This design was run with modified .lib files in place of the original ASAP7 PDK's. Gate delays, capacitances and power were changed (see the excerpt below), so these are not the results of the original ASAP7. The PDK's .lef, .gds and wire RC files are unchanged.

## config.mk

```make
export PLATFORM = asap7
export DESIGN_NAME = freq_meter
export DESIGN_NICKNAME = d
export VERILOG_FILES = /design/src/rtl/freq_meter.sv
export SDC_FILE = /design/constraint.sdc
export NUM_CORES = 1
export LEC_CHECK = 0
export BUFFER_PORTS_ARGS = -buffer_cell BUFx2_ASAP7_75t_R
export CAP_MARGIN = 15
export CELL_PAD_IN_SITES_DETAIL_PLACEMENT = 0
export CELL_PAD_IN_SITES_GLOBAL_PLACEMENT = 1
export CORE_AREA = 2 2 18.1 18.3
export CORNER = TC
export CTS_CLUSTER_DIAMETER = 8
export CTS_CLUSTER_SIZE = 25
export DETAILED_ROUTE_END_ITERATION = 12
export DIE_AREA = 0 0 20.1 20.3
export PLACE_DENSITY = 0.63
export SETUP_SLACK_MARGIN = 2.0
export SYNTH_ARGS = -nofsm -noshare
export SYNTH_HDL_FRONTEND = slang
export SYNTH_SLANG_ARGS = --single-unit
export TC_NLDM_LIB_FILES = /design/modified/asap7sc7p5t_AO_RVT_TT_nldm_211120.lib /design/modified/asap7sc7p5t_INVBUF_RVT_TT_nldm_220122.lib /design/modified/asap7sc7p5t_OA_RVT_TT_nldm_211120.lib /design/modified/asap7sc7p5t_SIMPLE_RVT_TT_nldm_211120.lib /design/modified/asap7sc7p5t_SEQ_RVT_TT_nldm_220123.lib
export TNS_END_PERCENT = 100
```

## constraint.sdc

```tcl
# times in ps, capacitances in fF
create_clock -name clk -period 440 [get_ports clk]
set_input_delay 44 -clock clk [delete_from_list [all_inputs] [get_ports clk]]
set_output_delay 44 -clock clk [all_outputs]
set_load 0.5 [all_outputs]
```

## src/rtl/freq_meter.sv

```systemverilog
// freq_meter: measures a slow asynchronous square wave against clk.
// Reports rising edges per gate window (freq_hz), the clk-cycle period between
// consecutive rising edges (period_cyc), and a sticky loss-of-signal flag.
//
// Output qualification: freq_valid and period_valid are one-cycle strobes that
// mark the cycle in which freq_hz / period_cyc take a new value. There is no
// ready/back-pressure; a consumer must capture the data in that cycle. Between
// strobes the data outputs hold their last value.
module freq_meter #(
  parameter int CLK_HZ         = 50000000,
  parameter int GATE_CYCLES    = CLK_HZ,
  parameter int TIMEOUT_CYCLES = 2 * CLK_HZ,
  parameter int FREQ_W         = $clog2(GATE_CYCLES / 2 + 1),
  parameter int PER_W          = $clog2(TIMEOUT_CYCLES + 1)
) (
  input  logic              clk,
  input  logic              rst,
  input  logic              en,
  input  logic              sig_in,
  output logic [FREQ_W-1:0] freq_hz,
  output logic              freq_valid,
  output logic [PER_W-1:0]  period_cyc,
  output logic              period_valid,
  output logic              sig_lost,
  output logic              state_dbg
);

  localparam int GATE_W = (GATE_CYCLES > 1) ? $clog2(GATE_CYCLES) : 1;
  localparam logic [GATE_W-1:0] GATE_LAST = GATE_W'(GATE_CYCLES - 1);
  localparam logic [PER_W-1:0]  PER_MAX   = PER_W'(TIMEOUT_CYCLES);

  typedef enum logic {
    IDLE    = 1'b0,
    MEASURE = 1'b1
  } state_t;

  state_t state_q, state_d;

  logic              s1, s2, s3;
  logic              rise;
  logic              meas_step;
  logic [GATE_W-1:0] gate_cnt;
  logic [FREQ_W-1:0] edge_cnt;
  logic [PER_W-1:0]  per_cnt;
  logic              armed;

  // Rising edge of the synchronised input: s2 high while s3 still low.
  assign rise      = s2 & ~s3;
  assign state_dbg = state_q;

  // Three-flop synchroniser; s3 is the delayed copy used for edge detection.
  always_ff @(posedge clk) begin
    if (rst) begin
      s1 <= 1'b0;
      s2 <= 1'b0;
      s3 <= 1'b0;
    end else begin
      s1 <= sig_in;
      s2 <= s1;
      s3 <= s2;
    end
  end

  // State register.
  always_ff @(posedge clk) begin
    if (rst) begin
      state_q <= IDLE;
    end else begin
      state_q <= state_d;
    end
  end

  // Next state; meas_step marks cycles whose edge performs a measurement step.
  // A MEASURE cycle with en low is the exit cycle and behaves like IDLE.
  always_comb begin
    state_d   = state_q;
    meas_step = 1'b0;
    case (state_q)
      IDLE: begin
        if (en) state_d = MEASURE;
      end
      MEASURE: begin
        if (!en) begin
          state_d = IDLE;
        end else begin
          meas_step = 1'b1;
        end
      end
      default: state_d = IDLE;
    endcase
  end

  // Gate window: count rises, publish the count on the window's last cycle
  // (including a rise in that same cycle) and restart with no dead cycle.
  always_ff @(posedge clk) begin
    if (rst) begin
      gate_cnt   <= '0;
      edge_cnt   <= '0;
      freq_hz    <= '0;
      freq_valid <= 1'b0;
    end else if (!meas_step) begin
      gate_cnt   <= '0;
      edge_cnt   <= '0;
      freq_valid <= 1'b0;
    end else if (gate_cnt == GATE_LAST) begin
      freq_hz    <= edge_cnt + FREQ_W'(rise);
      freq_valid <= 1'b1;
      gate_cnt   <= '0;
      edge_cnt   <= '0;
    end else begin
      gate_cnt   <= gate_cnt + GATE_W'(1);
      edge_cnt   <= edge_cnt + FREQ_W'(rise);
      freq_valid <= 1'b0;
    end
  end

  // Period and loss-of-signal: per_cnt reloads to 1 on each rise and
  // saturates at the timeout; a rise always wins over a same-cycle timeout.
  always_ff @(posedge clk) begin
    if (rst) begin
      per_cnt      <= '0;
      armed        <= 1'b0;
      period_cyc   <= '0;
      period_valid <= 1'b0;
      sig_lost     <= 1'b0;
    end else if (!meas_step) begin
      per_cnt      <= '0;
      armed        <= 1'b0;
      period_valid <= 1'b0;
      sig_lost     <= 1'b0;
    end else if (rise) begin
      if (armed) begin
        period_cyc   <= per_cnt;
        period_valid <= 1'b1;
      end else begin
        period_valid <= 1'b0;
      end
      per_cnt  <= PER_W'(1);
      armed    <= 1'b1;
      sig_lost <= 1'b0;
    end else begin
      period_valid <= 1'b0;
      if (per_cnt != PER_MAX) begin
        per_cnt <= per_cnt + PER_W'(1);
      end
      if (armed && (per_cnt == PER_MAX)) begin
        sig_lost <= 1'b1;
        armed    <= 1'b0;
      end
    end
  end

endmodule

```

## asap7_excerpts/config.mk

```make
# Some lines of asap7/config.mk
# The design's config.mk overrides what is set with ?=.
export DONT_USE_CELLS          = *x1p*_ASAP7* *xp*_ASAP7*
export DONT_USE_CELLS          += SDF* ICG*
export IO_PLACER_H             ?= M4
export IO_PLACER_V             ?= M5
export PLACE_DENSITY ?= 0.60
export MIN_ROUTING_LAYER       ?= M2
export MIN_CLK_ROUTING_LAYER   ?= M4
export MAX_ROUTING_LAYER       ?= M7
```

## asap7_excerpts/tech.lef

```lef
# Some lines of asap7/lef/asap7_tech_1x_201209.lef
LAYER M1
  TYPE ROUTING ;
  DIRECTION VERTICAL ;
  PITCH 0.036 ;
  WIDTH 0.018 ;
END M1
LAYER M2
  TYPE ROUTING ;
  DIRECTION HORIZONTAL ;
  WIDTH 0.018 ;
  PITCH 0.045 0.036 ;
END M2
LAYER M3
  TYPE ROUTING ;
  DIRECTION VERTICAL ;
  PITCH 0.036 ;
  WIDTH 0.018 ;
END M3
LAYER M4
  TYPE ROUTING ;
  DIRECTION HORIZONTAL ;
  PITCH 0.048 ;
  WIDTH 0.024 ;
END M4
LAYER M5
  TYPE ROUTING ;
  DIRECTION VERTICAL ;
  PITCH 0.048 ;
  WIDTH 0.024 ;
END M5
LAYER M6
  TYPE ROUTING ;
  DIRECTION HORIZONTAL ;
  PITCH 0.064 ;
  WIDTH 0.032 ;
END M6
LAYER M7
  TYPE ROUTING ;
  DIRECTION VERTICAL ;
  PITCH 0.064 ;
  WIDTH 0.032 ;
  TYPE ROUTING ;
  DIRECTION VERTICAL ;
END M7
# Some lines of asap7/lef/asap7sc7p5t_28_R_1x_220121a.lef
SITE asap7sc7p5t
  CLASS CORE ;
  SIZE 0.054 BY 0.270 ;
END asap7sc7p5t
```

## asap7_excerpts/setRC.tcl

```tcl
# Some lines of asap7/setRC.tcl
# kohm/um and fF/um, for estimates until the routed wires are extracted.
set_layer_rc -layer M2 -resistance 4.62311E-02 -capacitance 1.84542E-01
set_layer_rc -layer M3 -resistance 3.63251E-02 -capacitance 1.53955E-01
set_layer_rc -layer M4 -resistance 2.03083E-02 -capacitance 1.89434E-01
set_layer_rc -layer M5 -resistance 1.93005E-02 -capacitance 1.71593E-01
set_layer_rc -layer M6 -resistance 1.18619E-02 -capacitance 1.76146E-01
set_layer_rc -layer M7 -resistance 1.25311E-02 -capacitance 1.47030E-01
set_wire_rc -signal -resistance 3.23151E-02 -capacitance 1.73323E-01
set_wire_rc -clock -resistance 5.13971E-02 -capacitance 1.44549E-01
```

## asap7_excerpts/modified/cells.lib

```liberty
/* Modified .lib (not the original ASAP7 values) */
/* An excerpt, not the whole library; the values are the modified ones that the flow read. Cells:
   for some kinds of gate, the type with the most instances after synthesis of run 1. It also covers
   part of the worst setup path after layout of run 1. Delay tables are given for some arcs of that
   path, cut to the rows and columns near its slews and loads. Of an arc's conditions, only those
   that set its delay on the path are kept. Further tables are examples, with their first few index
   points only. All files have the units and conditions of the first. Everything else is left out.
   */
/* /design/modified/asap7sc7p5t_AO_RVT_TT_nldm_211120.lib (modified) */
library (asap7sc7p5t_AO_RVT_TT_nldm_211120) {
  delay_model : table_lookup;
  capacitive_load_unit (1,ff);
  leakage_power_unit : "1pW";
  time_unit : "1ps";
  voltage_unit : "1V";
  nom_voltage : 0.7;
  lu_table_template (delay_template_7x7_x1) {
    variable_1 : input_net_transition;
    variable_2 : total_output_net_capacitance;
  }
  cell (AO21x1_ASAP7_75t_R) {
    area : 0.08748;
    leakage_power () {
      value : 120.12;
    }
    pin (Y) {
      direction : output;
      function : "(A1 * A2) + (B)";
      timing () {
        related_pin : "A1";
        timing_sense : positive_unate;
        timing_type : combinational;
        cell_rise (delay_template_7x7_x1) {
          index_1 ("5, 10, 20");
          index_2 ("0.72, 1.44, 2.88");
          values ( \
            "20.3625, 24.3591, 31.6214", \
            "21.7155, 25.7102, 32.9658", \
            "24.2008, 28.1998, 35.4702" \
          );
        }
      }
    }
    pin (A1) {
      direction : input;
      capacitance : 0.578266;
      rise_capacitance : 0.578266;
      fall_capacitance : 0.569378;
    }
    pin (A2) {
      direction : input;
      capacitance : 0.592821;
      rise_capacitance : 0.592821;
      fall_capacitance : 0.592394;
    }
    pin (B) {
      direction : input;
      capacitance : 0.593566;
      rise_capacitance : 0.58709;
      fall_capacitance : 0.593566;
    }
  }
}
/* /design/modified/asap7sc7p5t_INVBUF_RVT_TT_nldm_220122.lib (modified) */
library (asap7sc7p5t_INVBUF_RVT_TT_nldm_211120) {
  lu_table_template (delay_template_7x7_x1) {
    variable_1 : input_net_transition;
    variable_2 : total_output_net_capacitance;
  }
  cell (BUFx2_ASAP7_75t_R) {
    area : 0.0729;
    leakage_power () {
      value : 182.811;
    }
    pin (Y) {
      direction : output;
      function : "A";
    }
    pin (A) {
      direction : input;
      capacitance : 0.678534;
      rise_capacitance : 0.678534;
      fall_capacitance : 0.678472;
    }
  }
  cell (BUFx3_ASAP7_75t_R) {
    area : 0.08748;
    pin (Y) {
      direction : output;
      function : "A";
      timing () {
        related_pin : "A";
        timing_sense : positive_unate;
        timing_type : combinational;
        cell_fall (delay_template_7x7_x1) {
          index_1 ("20, 40, 80, 160");
          index_2 ("1.44, 2.88, 5.76, 11.52");
          values ( \
            "33.9147, 37.3241, 43.0781, 53.0932", \
            "43.472, 47.0587, 53.0036, 63.3176", \
            "56.6751, 60.5337, 66.8254, 77.4922", \
            "74.7257, 79.116, 85.9294, 97.0081" \
          );
        }
      }
    }
    pin (A) {
      direction : input;
      capacitance : 0.799579;
      rise_capacitance : 0.799579;
      fall_capacitance : 0.799549;
    }
  }
  cell (INVx1_ASAP7_75t_R) {
    area : 0.04374;
    leakage_power () {
      value : 55.2515;
    }
    pin (Y) {
      direction : output;
      function : "!A";
      timing () {
        related_pin : "A";
        timing_sense : negative_unate;
        timing_type : combinational;
        cell_rise (delay_template_7x7_x1) {
          index_1 ("5, 10");
          index_2 ("0.72, 1.44");
          values ( \
            "10.7752, 15.3524", \
            "13.571, 18.1208" \
          );
        }
      }
    }
    pin (A) {
      direction : input;
      capacitance : 0.681921;
      rise_capacitance : 0.681921;
      fall_capacitance : 0.681612;
    }
  }
}
/* /design/modified/asap7sc7p5t_OA_RVT_TT_nldm_211120.lib (modified) */
library (asap7sc7p5t_OA_RVT_TT_nldm_211120) {
  lu_table_template (delay_template_7x7_x1) {
    variable_1 : input_net_transition;
    variable_2 : total_output_net_capacitance;
  }
  power_lut_template (power_template_7x7_x1) {
    variable_1 : input_transition_time;
    variable_2 : total_output_net_capacitance;
  }
  cell (OA211x2_ASAP7_75t_R) {
    area : 0.11664;
    leakage_power () {
      value : 213.902;
    }
    pin (Y) {
      direction : output;
      function : "(A1 * B * C) + (A2 * B * C)";
      timing () {
        related_pin : "A1";
        timing_sense : positive_unate;
        timing_type : combinational;
        cell_rise (delay_template_7x7_x1) {
          index_1 ("5, 10, 20");
          index_2 ("1.44, 2.88");
          values ( \
            "37.7713, 43.7825", \
            "39.7944, 45.813", \
            "44.2382, 50.2351" \
          );
        }
      }
      internal_power () {
        related_pin : "C";
        when : "(!A1 * A2 * B)";
        rise_power (power_template_7x7_x1) {
          index_1 ("5, 10, 20");
          index_2 ("1.44, 2.88, 5.76");
          values ( \
            "0.184276, 0.190328, 0.198062", \
            "0.182345, 0.188535, 0.1968", \
            "0.180971, 0.186685, 0.194453" \
          );
        }
      }
    }
    pin (A1) {
      direction : input;
      capacitance : 0.610115;
      rise_capacitance : 0.603904;
      fall_capacitance : 0.610115;
    }
    pin (A2) {
      direction : input;
      capacitance : 0.646135;
      rise_capacitance : 0.645814;
      fall_capacitance : 0.646135;
    }
    pin (B) {
      direction : input;
      capacitance : 0.492265;
      rise_capacitance : 0.492265;
      fall_capacitance : 0.484436;
    }
    pin (C) {
      direction : input;
      capacitance : 0.505567;
      rise_capacitance : 0.505567;
      fall_capacitance : 0.49482;
    }
  }
}
/* /design/modified/asap7sc7p5t_SIMPLE_RVT_TT_nldm_211120.lib (modified) */
library (asap7sc7p5t_SIMPLE_RVT_TT_nldm_211120) {
  lu_table_template (delay_template_7x7_x1) {
    variable_1 : input_net_transition;
    variable_2 : total_output_net_capacitance;
  }
  power_lut_template (power_template_7x7_x1) {
    variable_1 : input_transition_time;
    variable_2 : total_output_net_capacitance;
  }
  cell (AND2x2_ASAP7_75t_R) {
    area : 0.08748;
    pin (Y) {
      direction : output;
      function : "(A * B)";
      timing () {
        related_pin : "A";
        timing_sense : positive_unate;
        timing_type : combinational;
        cell_rise (delay_template_7x7_x1) {
          index_1 ("5, 10, 20, 40");
          index_2 ("1.44, 2.88, 5.76");
          values ( \
            "20.6027, 24.4018, 31.0024", \
            "21.8869, 25.6746, 32.3006", \
            "24.3346, 28.1157, 34.7249", \
            "28.359, 32.2034, 38.9117" \
          );
        }
      }
    }
    pin (A) {
      direction : input;
      capacitance : 0.570325;
      rise_capacitance : 0.570325;
      fall_capacitance : 0.554722;
    }
    pin (B) {
      direction : input;
      capacitance : 0.62106;
      rise_capacitance : 0.620709;
      fall_capacitance : 0.62106;
    }
  }
  cell (AND3x1_ASAP7_75t_R) {
    area : 0.08748;
    leakage_power () {
      value : 149.125;
    }
    pin (Y) {
      direction : output;
      function : "(A * B * C)";
    }
    pin (A) {
      direction : input;
      capacitance : 0.695911;
      rise_capacitance : 0.69514;
      fall_capacitance : 0.695911;
    }
    pin (B) {
      direction : input;
      capacitance : 0.652558;
      rise_capacitance : 0.652558;
      fall_capacitance : 0.638499;
    }
    pin (C) {
      direction : input;
      capacitance : 0.651702;
      rise_capacitance : 0.651702;
      fall_capacitance : 0.636347;
    }
  }
  cell (NAND2x1_ASAP7_75t_R) {
    area : 0.08748;
    leakage_power () {
      value : 104.921;
    }
    pin (Y) {
      direction : output;
      function : "(!A) + (!B)";
      timing () {
        related_pin : "A";
        timing_sense : negative_unate;
        timing_type : combinational;
        cell_rise (delay_template_7x7_x1) {
          index_1 ("5, 10");
          index_2 ("0.72, 1.44");
          values ( \
            "12.4525, 16.0096", \
            "14.511, 18.1848" \
          );
        }
      }
      internal_power () {
        related_pin : "B";
        rise_power (power_template_7x7_x1) {
          index_1 ("5, 10, 20");
          index_2 ("0.72, 1.44, 2.88");
          values ( \
            "0.157055, 0.163302, 0.168363", \
            "0.150876, 0.155771, 0.161433", \
            "0.144764, 0.148488, 0.15413" \
          );
        }
      }
    }
    pin (A) {
      direction : input;
      capacitance : 0.910968;
      rise_capacitance : 0.910968;
      fall_capacitance : 0.877653;
    }
    pin (B) {
      direction : input;
      capacitance : 0.911105;
      rise_capacitance : 0.909736;
      fall_capacitance : 0.911105;
    }
  }
  cell (NOR2x1_ASAP7_75t_R) {
    area : 0.08748;
    leakage_power () {
      value : 131.3;
    }
    pin (Y) {
      direction : output;
      function : "(!A * !B)";
      timing () {
        related_pin : "A";
        timing_sense : negative_unate;
        timing_type : combinational;
        cell_rise (delay_template_7x7_x1) {
          index_1 ("5, 10");
          index_2 ("0.72, 1.44");
          values ( \
            "9.02126, 11.7484", \
            "10.4828, 13.2314" \
          );
        }
      }
    }
    pin (A) {
      direction : input;
      capacitance : 1.21165;
      rise_capacitance : 1.16613;
      fall_capacitance : 1.21165;
    }
    pin (B) {
      direction : input;
      capacitance : 1.23079;
      rise_capacitance : 1.23079;
      fall_capacitance : 1.2278;
    }
  }
  cell (OR2x2_ASAP7_75t_R) {
    area : 0.08748;
    pin (Y) {
      direction : output;
      function : "(A) + (B)";
      timing () {
        related_pin : "B";
        timing_sense : positive_unate;
        timing_type : combinational;
        cell_fall (delay_template_7x7_x1) {
          index_1 ("10, 20, 40, 80");
          index_2 ("2.88, 5.76");
          values ( \
            "43.4856, 52.4827", \
            "48.5788, 57.5836", \
            "58.0522, 67.1028", \
            "71.5519, 80.8883" \
          );
        }
      }
    }
    pin (A) {
      direction : input;
      capacitance : 0.613128;
      rise_capacitance : 0.599504;
      fall_capacitance : 0.613128;
    }
    pin (B) {
      direction : input;
      capacitance : 0.630124;
      rise_capacitance : 0.630124;
      fall_capacitance : 0.628666;
    }
  }
  cell (OR3x1_ASAP7_75t_R) {
    area : 0.08748;
    leakage_power () {
      value : 99.7744;
    }
    pin (Y) {
      direction : output;
      function : "(A) + (B) + (C)";
    }
    pin (A) {
      direction : input;
      capacitance : 0.715726;
      rise_capacitance : 0.715726;
      fall_capacitance : 0.713189;
    }
    pin (B) {
      direction : input;
      capacitance : 0.669205;
      rise_capacitance : 0.655509;
      fall_capacitance : 0.669205;
    }
    pin (C) {
      direction : input;
      capacitance : 0.669551;
      rise_capacitance : 0.654577;
      fall_capacitance : 0.669551;
    }
  }
  cell (XOR2x2_ASAP7_75t_R) {
    area : 0.16038;
    leakage_power () {
      value : 301.512;
    }
    pin (Y) {
      direction : output;
      function : "(A * !B) + (!A * B)";
      timing () {
        related_pin : "A";
        timing_sense : negative_unate;
        timing_type : combinational;
        when : "B";
        cell_rise (delay_template_7x7_x1) {
          index_1 ("10, 20, 40");
          index_2 ("1.44, 2.88");
          values ( \
            "44.2755, 49.2599", \
            "48.5409, 53.4721", \
            "55.3285, 60.309" \
          );
        }
      }
    }
    pin (A) {
      direction : input;
      capacitance : 0.810337;
      rise_capacitance : 0.738449;
      fall_capacitance : 0.810337;
    }
    pin (B) {
      direction : input;
      capacitance : 0.855387;
      rise_capacitance : 0.855387;
      fall_capacitance : 0.848617;
    }
  }
}
/* /design/modified/asap7sc7p5t_SEQ_RVT_TT_nldm_220123.lib (modified) */
library (asap7sc7p5t_SEQ_RVT_TT_nldm_220123) {
  lu_table_template (delay_template_7x7) {
    variable_1 : input_net_transition;
    variable_2 : total_output_net_capacitance;
  }
  power_lut_template (passive_power_template_7x1) {
    variable_1 : input_transition_time;
  }
  cell (DFFHQNx1_ASAP7_75t_R) {
    area : 0.2916;
    leakage_power () {
      value : 298.658;
    }
    pin (QN) {
      direction : output;
      function : "IQN";
      timing () {
        related_pin : "CLK";
        timing_sense : non_unate;
        timing_type : rising_edge;
        cell_fall (delay_template_7x7) {
          index_1 ("10, 20, 40");
          index_2 ("0.72, 1.44, 2.88");
          values ( \
            "50.9061, 56.5558, 65.5377", \
            "54.4392, 60.0906, 69.0706", \
            "60.5278, 66.1704, 75.1487" \
          );
        }
      }
    }
    pin (CLK) {
      direction : input;
      capacitance : 0.427262;
      rise_capacitance : 0.42702;
      fall_capacitance : 0.427262;
      internal_power () {
        when : "(!D * !QN)";
        fall_power (passive_power_template_7x1) {
          index_1 ("5, 10, 20");
          values ( \
            "0.401686, 0.399284, 0.395154" \
          );
        }
      }
    }
    pin (D) {
      direction : input;
      capacitance : 0.50294;
      rise_capacitance : 0.50294;
      fall_capacitance : 0.500135;
    }
    ff (IQN,IQNN) {
      clocked_on : "CLK";
      next_state : "!D";
    }
  }
}
```

# results with the modified .lib
; The excerpt's cells in the synthesized netlist of run 1
[synth_cells_by_type]
columns = cell_type, n, area_um2
row1 = DFFHQNx1, 138, 40.241
row2 = NAND2x1, 76, 6.648
row3 = INVx1, 72, 3.149
row4 = AND3x1, 56, 4.899
row5 = OR3x1, 45, 3.937
row6 = OA211x2, 44, 5.132
row7 = AND2x2, 26, 2.274
row8 = OR2x2, 22, 1.925
row9 = BUFx2, 21, 1.531
row10 = XOR2x2, 17, 2.726
row11 = NOR2x1, 17, 1.487
row12 = AO21x1, 12, 1.050
row13 = BUFx3, 8, 0.700
row14 = types not in the excerpt (16), 110, 12.889
row15 = all cells, 664, 88.588

; Slew, load and delay along the final worst setup path of run 1
; Loads are pin plus wire capacitance. Wire resistance can move a delay away from a plain table lookup.
[layout_launch]
path_kind = reg2reg
launch_clock_arrival_ps = 147.6
[layout_path_arcs]
columns = cell_type, pins, edges, wire_delay_in_ps, input_slew_ps, load_cap_fF, cell_delay_ps, t_out_ps
row1 = DFFHQNx1, CLK -> QN, rise -> fall, 0.0, 24.0, 1.62, 62.4, 209.9
row2 = OR5x2, D -> Y, fall -> fall, 0.2, 28.5, 4.74, 110.3, 320.4
row3 = BUFx3, A -> Y, fall -> fall, 0.9, 53.7, 1.62, 48.4, 369.7
row4 = OR4x1, A -> Y, fall -> fall, 0.1, 15.6, 2.13, 64.8, 434.6
row5 = BUFx3, A -> Y, fall -> fall, 0.4, 39.7, 8.08, 56.7, 491.7
row6 = OR2x2, B -> Y, fall -> fall, 0.7, 37.2, 3.08, 57.3, 549.6
row7 = XOR2x2, A -> Y, fall -> rise, 0.2, 27.5, 0.65, 48.4, 598.2
row8 = AND2x2, A -> Y, rise -> rise, 0.1, 12.3, 0.60, 20.2, 618.5
[layout_path_end]
arrival_ps = 618.5
t_required_ps = 574.3
slack_ps = -44.3

# results with the modified .lib
==> summary.txt, run 1 <==
Outcome
  • Status: finished with violations
  • Violated checks: negative setup slack

Final layout
  • Most common library cell in the layout ignoring fill and taps: DFFHQNx1
  • # nets final: 819
  • Share of cells above drive strength 1: 0.3949
  • Commonest non-fill, non-tap cells in the layout: DFFHQNx1, BUFx3, NAND2x1
  • ANT cells: 0
  • Non-Filler Instances: 946
  • Layout area overhead: 24.60%

Floorplan
  • Die area: 408.0 µm²
  • FP Rows: 59
  • DIE WIDTH: 20.10 µm
  • Core area: 255.5 µm²
  • I/O pins: 60
  • Die Span Y: 20.30 µm
  • Starting Density: 0.3467

Timing
  • Final setup vio count: 77
  • Measured slew at the worst slew-check pin: 114.0 ps
  • Slew HR: 0.6438
  • Hold Violations, Final: 0
  • Min Tclk post-route: 484.3 ps
  • Fin worst setup slack: -44.28 ps
  • Worst clock skew: 9.162 ps
  • Slew Limit Fails: 0
  • Unrepaired setup endpoints after global routing: true
  • FMAX: 2.065 GHz
  • Final Cycle Share: 1.101

Critical path
  • Critical path data required time: 574 ps
  • Slowest CP cell: OR5x2
  • Worst reg-to-reg path cell count: 7
  • CP Launch Type: register
  • Cell Chain, Critical Path: OR5x2 -> BUFx3 -> OR4x1 -> BUFx3 -> OR2x2 -> XOR2x2 -> AND2x2
  • Reg2Reg Setup Slack: -44 ps
  • CP arrival: 619 ps
  • FF-to-FF Start: gate_cnt[4]
  • RR Endpoint: gate_cnt[15]
  • Worst Path Buf+Inv: 2
  • Worst path most repeated cell: BUFx3
  • WS Path Type: register to register
  • Crit. Startpoint: gate_cnt[4]
  • Critical Path Sink: gate_cnt[15]
  • Max incr delay on CP: 110 ps
  • Cell family with most CP delay: simple AND/OR/NAND/NOR gates
  • Worst path depth: 7
  • Crit path capture type: register
  • CP max FO: 8

Clocking
  • Clock Pin Slew Worst Setup and Hold Paths: 24 ps
  • H-tree Lvls: 4
  • Deepest clock path buffer count: 2
  • Worst-Skew Late Latency: 150 ps
  • CTS Sinks: 138
  • Cts bufs inserted: 17
  • CTS root buffer: BUFx4
  • CTS tree: done

Flow run
  • Max-cap violations: 0

Drt
  • DRT Pass-1 Iters: 3
  • WL/cell: 1.928 µm
  • Vias per cell: 6.642
  • Post-DRT Antenna Nets: 0
  • DRT iter0 DRCs: 200
  • DR vias: 6,283
  • Routed WL: 1824 µm
  • DRC Markers: 0

Synthesis
  • Yosys reg bits: 138
  • YS warnings: 1
  • Cell area after synthesis: 88.59 µm²
  • Yosys cell types: 29
  • Syn Nets: 668
  • Post-Syn Instances: 664
  • Register area share after synthesis: 0.4542
  • Avg Inst Size Synth: 0.1334 µm²
  • Top-area cell type share of the netlist area: 0.4542
  • Synth area leaders: DFFHQNx1, NAND2x1, OA211x2
  • Area leader, netlist: DFFHQNx1

Global routing
  • Vias in the first global route: 5,971
  • Grt ovf: 0
  • Tot GR Track Use: 0.05363
  • First-pass GRT wire length: 2897 µm
  • Largest net degree at the start of global routing: 51

Placed design
  • PortBufs: 59
  • DP Wirelength: 1332 µm
  • Cell count after placement: 891
  • RePlAce Congestion: 0.5558

Power
  • Power per cell area: 5496 nW/µm²
  • Total power: 606.7 µW
  • Pleak: 153.5 nW
  • Worst vdd ir: 0.002280 V

Hold path
  • Tightest Hold Check Type: primary input to register
[cell type report]
cell class              count  area [µm²]
repair buffers            160       14.14
clock buffers              29       5.307
inverters                  72       3.164
flip-flops and latches    138       40.26
well taps                 118       3.441
multi-input cells         426       43.84
clock inverters             3      0.2333
fillers                  1291       145.1
[cells in the mapped netlist (all sizes together)]
cell / n
AND5: 1
OAI21: 22
BUF: 31
OA211: 44
AOI211: 1
AO32: 6
NAND2: 76
NOR3: 7
OR2: 22
XNOR2: 5
NAND3: 2
OR3: 46
XOR2: 17
OA21: 8
NOR2: 17
OR4: 32
INV: 72
DFFHQN: 138
AND3: 56
AOI21: 3
AND2: 26
AND4: 4
OR5: 16
AO21: 12
[tightest hold or removal path: stages]
cell and delay [ps]:
BUFx2 21, BUFx2 37, BUFx3 49, NOR2x1 13
[what timing repair did]
action                                  CTS  global route
gates resized for setup                  24             2
hold buffers                              7             0
setup buffers                             9             2
cloned                                    3             2
hold endpoints to repair                 13             0
pin swaps                                27             8
endpoints found under the setup margin   79            80
[registers in the layout, summed over array words and instances (netlist names)]
name	flops
freq_valid	1
sig_lost	1
s1	1
state_dbg	1
s3	1
period_valid	1
s2	1
gate_cnt	26
freq_hz	25
armed	1
per_cnt	27
period_cyc	27
edge_cnt	25
[power breakdown]
part,total (mW),switching (mW),internal (mW)
registers,0.259,0.000442,0.258
clock network,0.335,0.148,0.187
logic,0.0127,0.00853,0.00407
total,0.607,0.157,0.450
[worst min path at each step]
stage            from  endpoint  slack, ps  cells after the start
2_1_floorplan  sig_in        s1         50                      1
6_report          rst        s3          2                      4
3_5_place_dp       s1        s2         54                      1
4_1_cts           rst        s3          1                      4
3_3_place_gp       s1        s2         53                      1
5_1_grt           rst        s3          2                      4
[metrics by stage]
stage               worst slack, ps  area [µm²]  setup TNS, ps  hold slack (ps)    util
global route                 -53.94       110.4          -3314            1.851  0.4321
detailed placement           -48.95       101.6          -1255            53.77  0.3978
finish                       -44.28       110.4          -2532            1.516  0.4321
CTS                          -41.54       109.9          -2295            1.426  0.4302
global placement             -41.50       101.6          -1054            53.17  0.3978
floorplan                    -53.65       89.38          -2740            50.00       -
[metal layers]
layer	up-vias	routed length, µm	track usage	part of all wire
M7	-	0	0	0
M6	0	0	0	0
M5	0	49	0.01387	0.027
M4	61	115	0.01422	0.063
M3	243	847	0.1039	0.46
M2	3389	812	0.1287	0.45
M1	2590	-	-	-
[kinds of logic after synthesis]
family / after synthesis / share of synthesized area
AOI/OAI and AO/OA: 96 / 0.1218
and+or+nand+nor: 305 / 0.3204
DFF: 138 / 0.4542
xor gates and xnor gates: 22 / 0.03983
buffers and inverters: 103 / 0.06369
No activity file was read; power rests on OpenSTA's default activity.
==> run 2: changes to the inputs <==
REMOVE_ABC_BUFFERS = 1   (was default)
# results with the modified .lib
==> run 2 against run 1 <==
Against the previous run: global-route usage fell by 0.069 points; worst hold slack gained 1.9 ps; non-clock buffer count shrank 2; fmax increased by 4.1%; setup slack improved by 19 ps; largest cell class unchanged; the run still ends with negative setup slack unresolved.
==> summary.txt, run 2 (synthesis results as in run 1) <==
Power
  • Worst vdd ir: 0.002388 V
  • Clock power share: 0.534
  • Switching Power: 156.5 µW
  • Switching part of the total: 0.2691
  • Power per cell area: 5338 nW/µm²
  • Sequential share of power: 0.445
  • Combinational Power Share: 0.021
  • Pleak: 150.5 nW
  • Int Pwr: 424.8 µW

Final layout
  • Layout area overhead: 22.94%
  • Register area: 40.24 µm²
  • Commonest non-fill, non-tap cells in the layout: DFFHQNx1, BUFx3, NAND2x1
  • Largest regs: per_cnt: 27 flops, period_cyc: 27 flops, gate_cnt: 26 flops
  • Post-layout util: 0.4263
  • Final non-filler cell area: 108.9 µm²
  • # nets final: 814
  • Multi-input gate area: 43.07 µm²
  • Most common library cell in the layout ignoring fill and taps: DFFHQNx1
  • ANT cells: 0
  • Share of cells above drive strength 1: 0.3888
  • Fillers: 1,267

Critical path
  • WS Path Type: register to register
  • CP Launch Type: register
  • Max incr delay on CP: 109 ps
  • Reg2Reg Setup Slack: -25 ps
  • FF-to-FF Start: gate_cnt[0]
  • RR Endpoint: freq_hz[10]
  • Slowest CP cell: OR5x2
  • Worst reg-to-reg path cell count: 6
  • Critical path data required time: 571 ps
  • CP arrival: 596 ps
  • Cell Chain, Critical Path: OR5x2 -> OR2x2 -> OR4x2 -> BUFx6f -> NAND2x1 -> OA211x2
  • Worst Path Buf+Inv: 1
  • Crit path capture type: register
  • CP max FO: 12
  • Cell family with most CP delay: simple AND/OR/NAND/NOR gates

Floorplan
  • FP Rows: 59
  • DIE WIDTH: 20.10 µm
  • Die Span Y: 20.30 µm
  • I/O pins: 60
  • Die area: 408.0 µm²
  • Starting Density: 0.3467
  • Core area: 255.5 µm²

Global routing
  • First-pass GRT wire length: 2873 µm
  • Largest net degree at the start of global routing: 51
  • Tot GR Track Use: 0.05294
  • Grt ovf: 0
  • Vias in the first global route: 6,012

Drt
  • DRT iter0 DRCs: 164
  • Vias per cell: 6.557
  • Routed WL: 1766 µm
  • WL/cell: 1.877 µm
  • Post-DRT Antenna Nets: 0
  • DRT Pass-1 Iters: 4
  • DR vias: 6,170
  • DRC Markers: 0

Timing
  • Fin worst setup slack: -25.26 ps
  • Hold Violations, Final: 0
  • Worst clock skew: 9.374 ps
  • Slew HR: 0.6394
  • Final worst hold slack: 3.453 ps
  • Slew Limit Fails: 0
  • Measured slew at the worst slew-check pin: 115.4 ps
  • Final setup vio count: 69
  • Final Cycle Share: 1.057
  • Unrepaired setup endpoints after global routing: true
  • FMAX: 2.149 GHz
  • Min Tclk post-route: 465.3 ps

Clocking
  • Deepest clock path buffer count: 2
  • CTS Sinks: 138
  • CTS root buffer: BUFx4
  • CTS tree: done
  • H-tree Lvls: 4
  • Worst-Skew Late Latency: 150 ps
  • Cts bufs inserted: 17
  • Clock Pin Slew Worst Setup and Hold Paths: 25 ps

Placed design
  • RePlAce Congestion: 0.5570
  • DP Wirelength: 1310 µm
  • PortBufs: 59
  • Placed Instance Area: 101.6 µm²

Hold path
  • Worst Hold End: freq_valid
  • Tightest Hold Check Type: primary input to register
  • Worst Hold Launch: en
  • Hold path cells: 5

Outcome
  • Violated checks: negative setup slack
  • Status: finished with violations

Flow run
  • Max-cap violations: 0
## run 2: cell types whose count changed in the layout (fill, tap and decap cells not counted), sizes merged
cell | previous run | this run
BUF | 189 | 185
INV | 75 | 77
AND2 | 27 | 26
NOR2 | 18 | 17
OR2 | 23 | 22
## run 2: power by group through the flow
stage / Combinational (mW) / Sequential (mW) / Clock [mW]
floorplan: 0.00569 / 0.270 / 0
global placement: 0.0109 / 0.270 / 0
detailed placement: 0.0109 / 0.270 / 0
CTS: 0.0124 / 0.259 / 0.315
global route: 0.0130 / 0.259 / 0.328
finish: 0.0122 / 0.259 / 0.310
## run 2: worst max path at each step
stage	endpoint	start	slack, ps	depth (start not counted)
after CTS	freq_hz[10]	gate_cnt[3]	-25	6
after detailed placement	per_cnt[13]	per_cnt[4]	-48	6
after floorplan	freq_hz[14]	gate_cnt[20]	-180	5
after global placement	per_cnt[13]	per_cnt[4]	-40	6
after global routing	freq_hz[6]	gate_cnt[3]	-39	6
final	freq_hz[10]	gate_cnt[0]	-25	6
## run 2: layout make-up
class                           count  area share
Tap cell                          118     0.03159
Multi-Input combinational cell    423      0.3954
Inverter                           72     0.02905
Clock inverter                      5    0.003614
Timing Repair Buffer              158      0.1284
Clock buffer                       27     0.04244
Sequential cell                   138      0.3695
## run 2: what timing repair did
item / 4_1_cts / 5_1_grt
endpoints found under the setup margin: 84 / 80
setup buffers: 8 / 1
gates cloned: 2 / 0
hold endpoints to repair: 10 / 0
pin swaps: 24 / 13
resized for setup: 19 / 2
hold buffers: 6 / 0
## run 2: worst register-to-register path: cells and delay by family, from the launching register on
family                 cells  stage delay [ps]
AO/OA/AOI/OAI              1               41
buffers and inverters      1               60
flip-flops                 1               62
AND/OR/NAND/NOR            4              283
## run 2: per-layer routing
layer,wire length [µm],GRT usage
M4,106,0.01950
M2,750,0.1160
M3,876,0.1095
M6,0,0
M7,0,0
M5,33,0.01142
## run 2: metrics by stage
step,std cells,TNS (ps),total power [mW],setup WS (ps)
2_1_floorplan,633,-7400,0.2761,-179.5
3_3_place_gp,892,-2091,0.2811,-39.67
3_5_place_dp,892,-2365,0.2811,-47.95
4_1_cts,940,-1041,0.5865,-25.40
5_1_grt,941,-2106,0.6001,-39.07
6_report,941,-1025,0.5814,-25.26
==> run 3: changes to the inputs <==
CORE_AREA = 2 2 19.9 16.6   (was 2 2 18.1 18.3)
DIE_AREA = 0 0 21.9 18.6   (was 0 0 20.1 20.3)
SETUP_SLACK_MARGIN = 20.0   (was 2.0)
# results with the modified .lib
==> run 3 against run 2 <==
Against the previous run: highest routed layer unchanged; sequential power barely moved; flip-flop and latch count did not move; fmax fell by 1.5%; non-clock buffer count rose by 2; clock power fell by 2%; largest cell class unchanged; the run still ends with negative setup slack unresolved.
==> summary.txt, run 3 (synthesis results as in run 1) <==
Clocking
  • CTS tree: done
  • CTS root buffer: BUFx4
  • Worst-Skew Late Latency: 151 ps
  • Deepest clock path buffer count: 2
  • H-tree Lvls: 4
  • Cts bufs inserted: 17
  • CTS Sinks: 138
  • Clock Pin Slew Worst Setup and Hold Paths: 25 ps

Power
  • Switching part of the total: 0.2859
  • Worst vdd ir: 0.002349 V
  • Switching Power: 164.8 µW
  • Power per cell area: 5281 nW/µm²
  • Pleak: 151.9 nW
  • Combinational Power Share: 0.023
  • Int Pwr: 411.5 µW
  • Total power: 576.5 µW
  • Sequential share of power: 0.449
  • Clock power share: 0.528

Drt
  • DRC Markers: 0
  • Routed wl M4: 95 µm
  • WL/cell: 1.984 µm
  • DRT iter0 DRCs: 122
  • Vias per cell: 6.754
  • DRT Pass-1 Iters: 3
  • DR vias: 6,295
  • Routed M2 length: 870 µm
  • Post-DRT Antenna Nets: 0
  • Routed WL: 1849 µm
  • Highest Signal Layer: M5
  • Routed wl M3: 838 µm

Floorplan
  • Die area: 407.3 µm²
  • I/O pins: 60
  • DIE WIDTH: 21.90 µm
  • Core area: 255.0 µm²
  • FP Rows: 53
  • Starting Density: 0.3474
  • Die Span Y: 18.60 µm

Flow run
  • Max-cap violations: 0

Timing
  • Hold Violations, Final: 0
  • FMAX: 2.116 GHz
  • Slew HR: 0.6375
  • Final worst hold slack: 5.515 ps
  • Worst clock skew: 9.992 ps
  • Unrepaired setup endpoints after global routing: true
  • Slew Limit Fails: 0
  • Final Cycle Share: 1.074
  • Final setup vio count: 69
  • Measured slew at the worst slew-check pin: 116.0 ps
  • Setup TNS Final: -1555 ps
  • Min Tclk post-route: 472.6 ps
  • Fin worst setup slack: -32.59 ps

Final layout
  • Fillers: 1,287
  • ANT cells: 0
  • Final non-filler cell area: 109.2 µm²
  • Most common library cell in the layout ignoring fill and taps: DFFHQNx1
  • Layout area overhead: 23.22%
  • Post-layout util: 0.4281
  • Largest regs: per_cnt: 27 flops, period_cyc: 27 flops, gate_cnt: 26 flops
  • Multi-input gate area: 43.54 µm²
  • Share of cells above drive strength 1: 0.3886
  • Commonest non-fill, non-tap cells in the layout: DFFHQNx1, BUFx3, NAND2x1
  • Non-Filler Instances: 932
  • Register area: 40.24 µm²
  • # nets final: 818

Critical path
  • WS Path Type: register to register
  • Worst Path Buf+Inv: 1
  • Slowest CP cell: OR5x2
  • CP Launch Type: register
  • Critical path data required time: 572 ps
  • Cell Chain, Critical Path: OR5x2 -> OR2x2 -> OR4x2 -> BUFx6f -> NAND2x1 -> OA211x2
  • Crit path capture type: register
  • FF-to-FF Start: gate_cnt[4]
  • Crit. Startpoint: gate_cnt[4]
  • CP arrival: 604 ps
  • Cell family with most CP delay: simple AND/OR/NAND/NOR gates
  • Max incr delay on CP: 115 ps
  • CP max FO: 11

Global routing
  • Tot GR Track Use: 0.05485
  • Vias in the first global route: 5,869
  • First-pass GRT wire length: 2966 µm
  • Grt ovf: 0
  • Largest net degree at the start of global routing: 51

Placed design
  • Dpl ws: -46.81 ps
  • Cell count after placement: 878
  • Placed Instance Area: 100.9 µm²
  • DP Wirelength: 1339 µm
  • PortBufs: 59
  • RePlAce Congestion: 0.5477

Hold path
  • Tightest Hold Check Type: primary input to register
  • Worst Hold Launch: sig_in

Outcome
  • Status: finished with violations
  • Violated checks: negative setup slack
[run 3: power by group through the flow]
stage                     clock network [mW]  registers, mW  logic, mW
final                                  0.304          0.259     0.0133
after global placement                     0          0.270     0.0107
after floorplan                            0          0.270    0.00569
after global routing                   0.322          0.259     0.0141
after CTS                              0.309          0.259     0.0128
after detailed placement                   0          0.270     0.0107
[run 3: final timing paths]
| path | to | slack, ps | cells after the start |
|---|---|---|---|
| hold / removal | s1 | 6 | 5 |
| setup / recovery | freq_hz[5] | -33 | 6 |
| hold reg to reg | s3 | 61 | 1 |
| setup reg to reg | freq_hz[5] | -33 | 6 |
[run 3: metal layers]
layer,vias up,track usage
M1,2588,-
M2,3419,0.1359
M3,238,0.1026
M4,50,0.01550
M5,0,0.01326
M6,0,0
M7,-,0
[run 3: cell type report]
cell class | instances | share of cell area
flip-flops and latches | 138 | 0.3686
clock inverters | 9 | 0.007213
inverters | 72 | 0.02898
multi-input cells | 425 | 0.3988
clock buffers | 22 | 0.03660
repair buffers | 160 | 0.1314
well taps | 106 | 0.02832
[run 3: worst reg2reg max path: cells and delay by family (launching register included)]
family / cells / stage delay, ps
buffers and inverters: 1 / 62
AO/OA/AOI/OAI: 1 / 42
AND/OR/NAND/NOR: 4 / 290
flip-flops: 1 / 63
[run 3: what timing repair did]
action,4_1_cts,5_1_grt
endpoints found under the setup margin,88,89
endpoints found under the hold margin,12,0
gates resized for setup,14,13
hold buffers,9,0
setup buffers,6,3
pin swaps,19,10
gates cloned,4,1
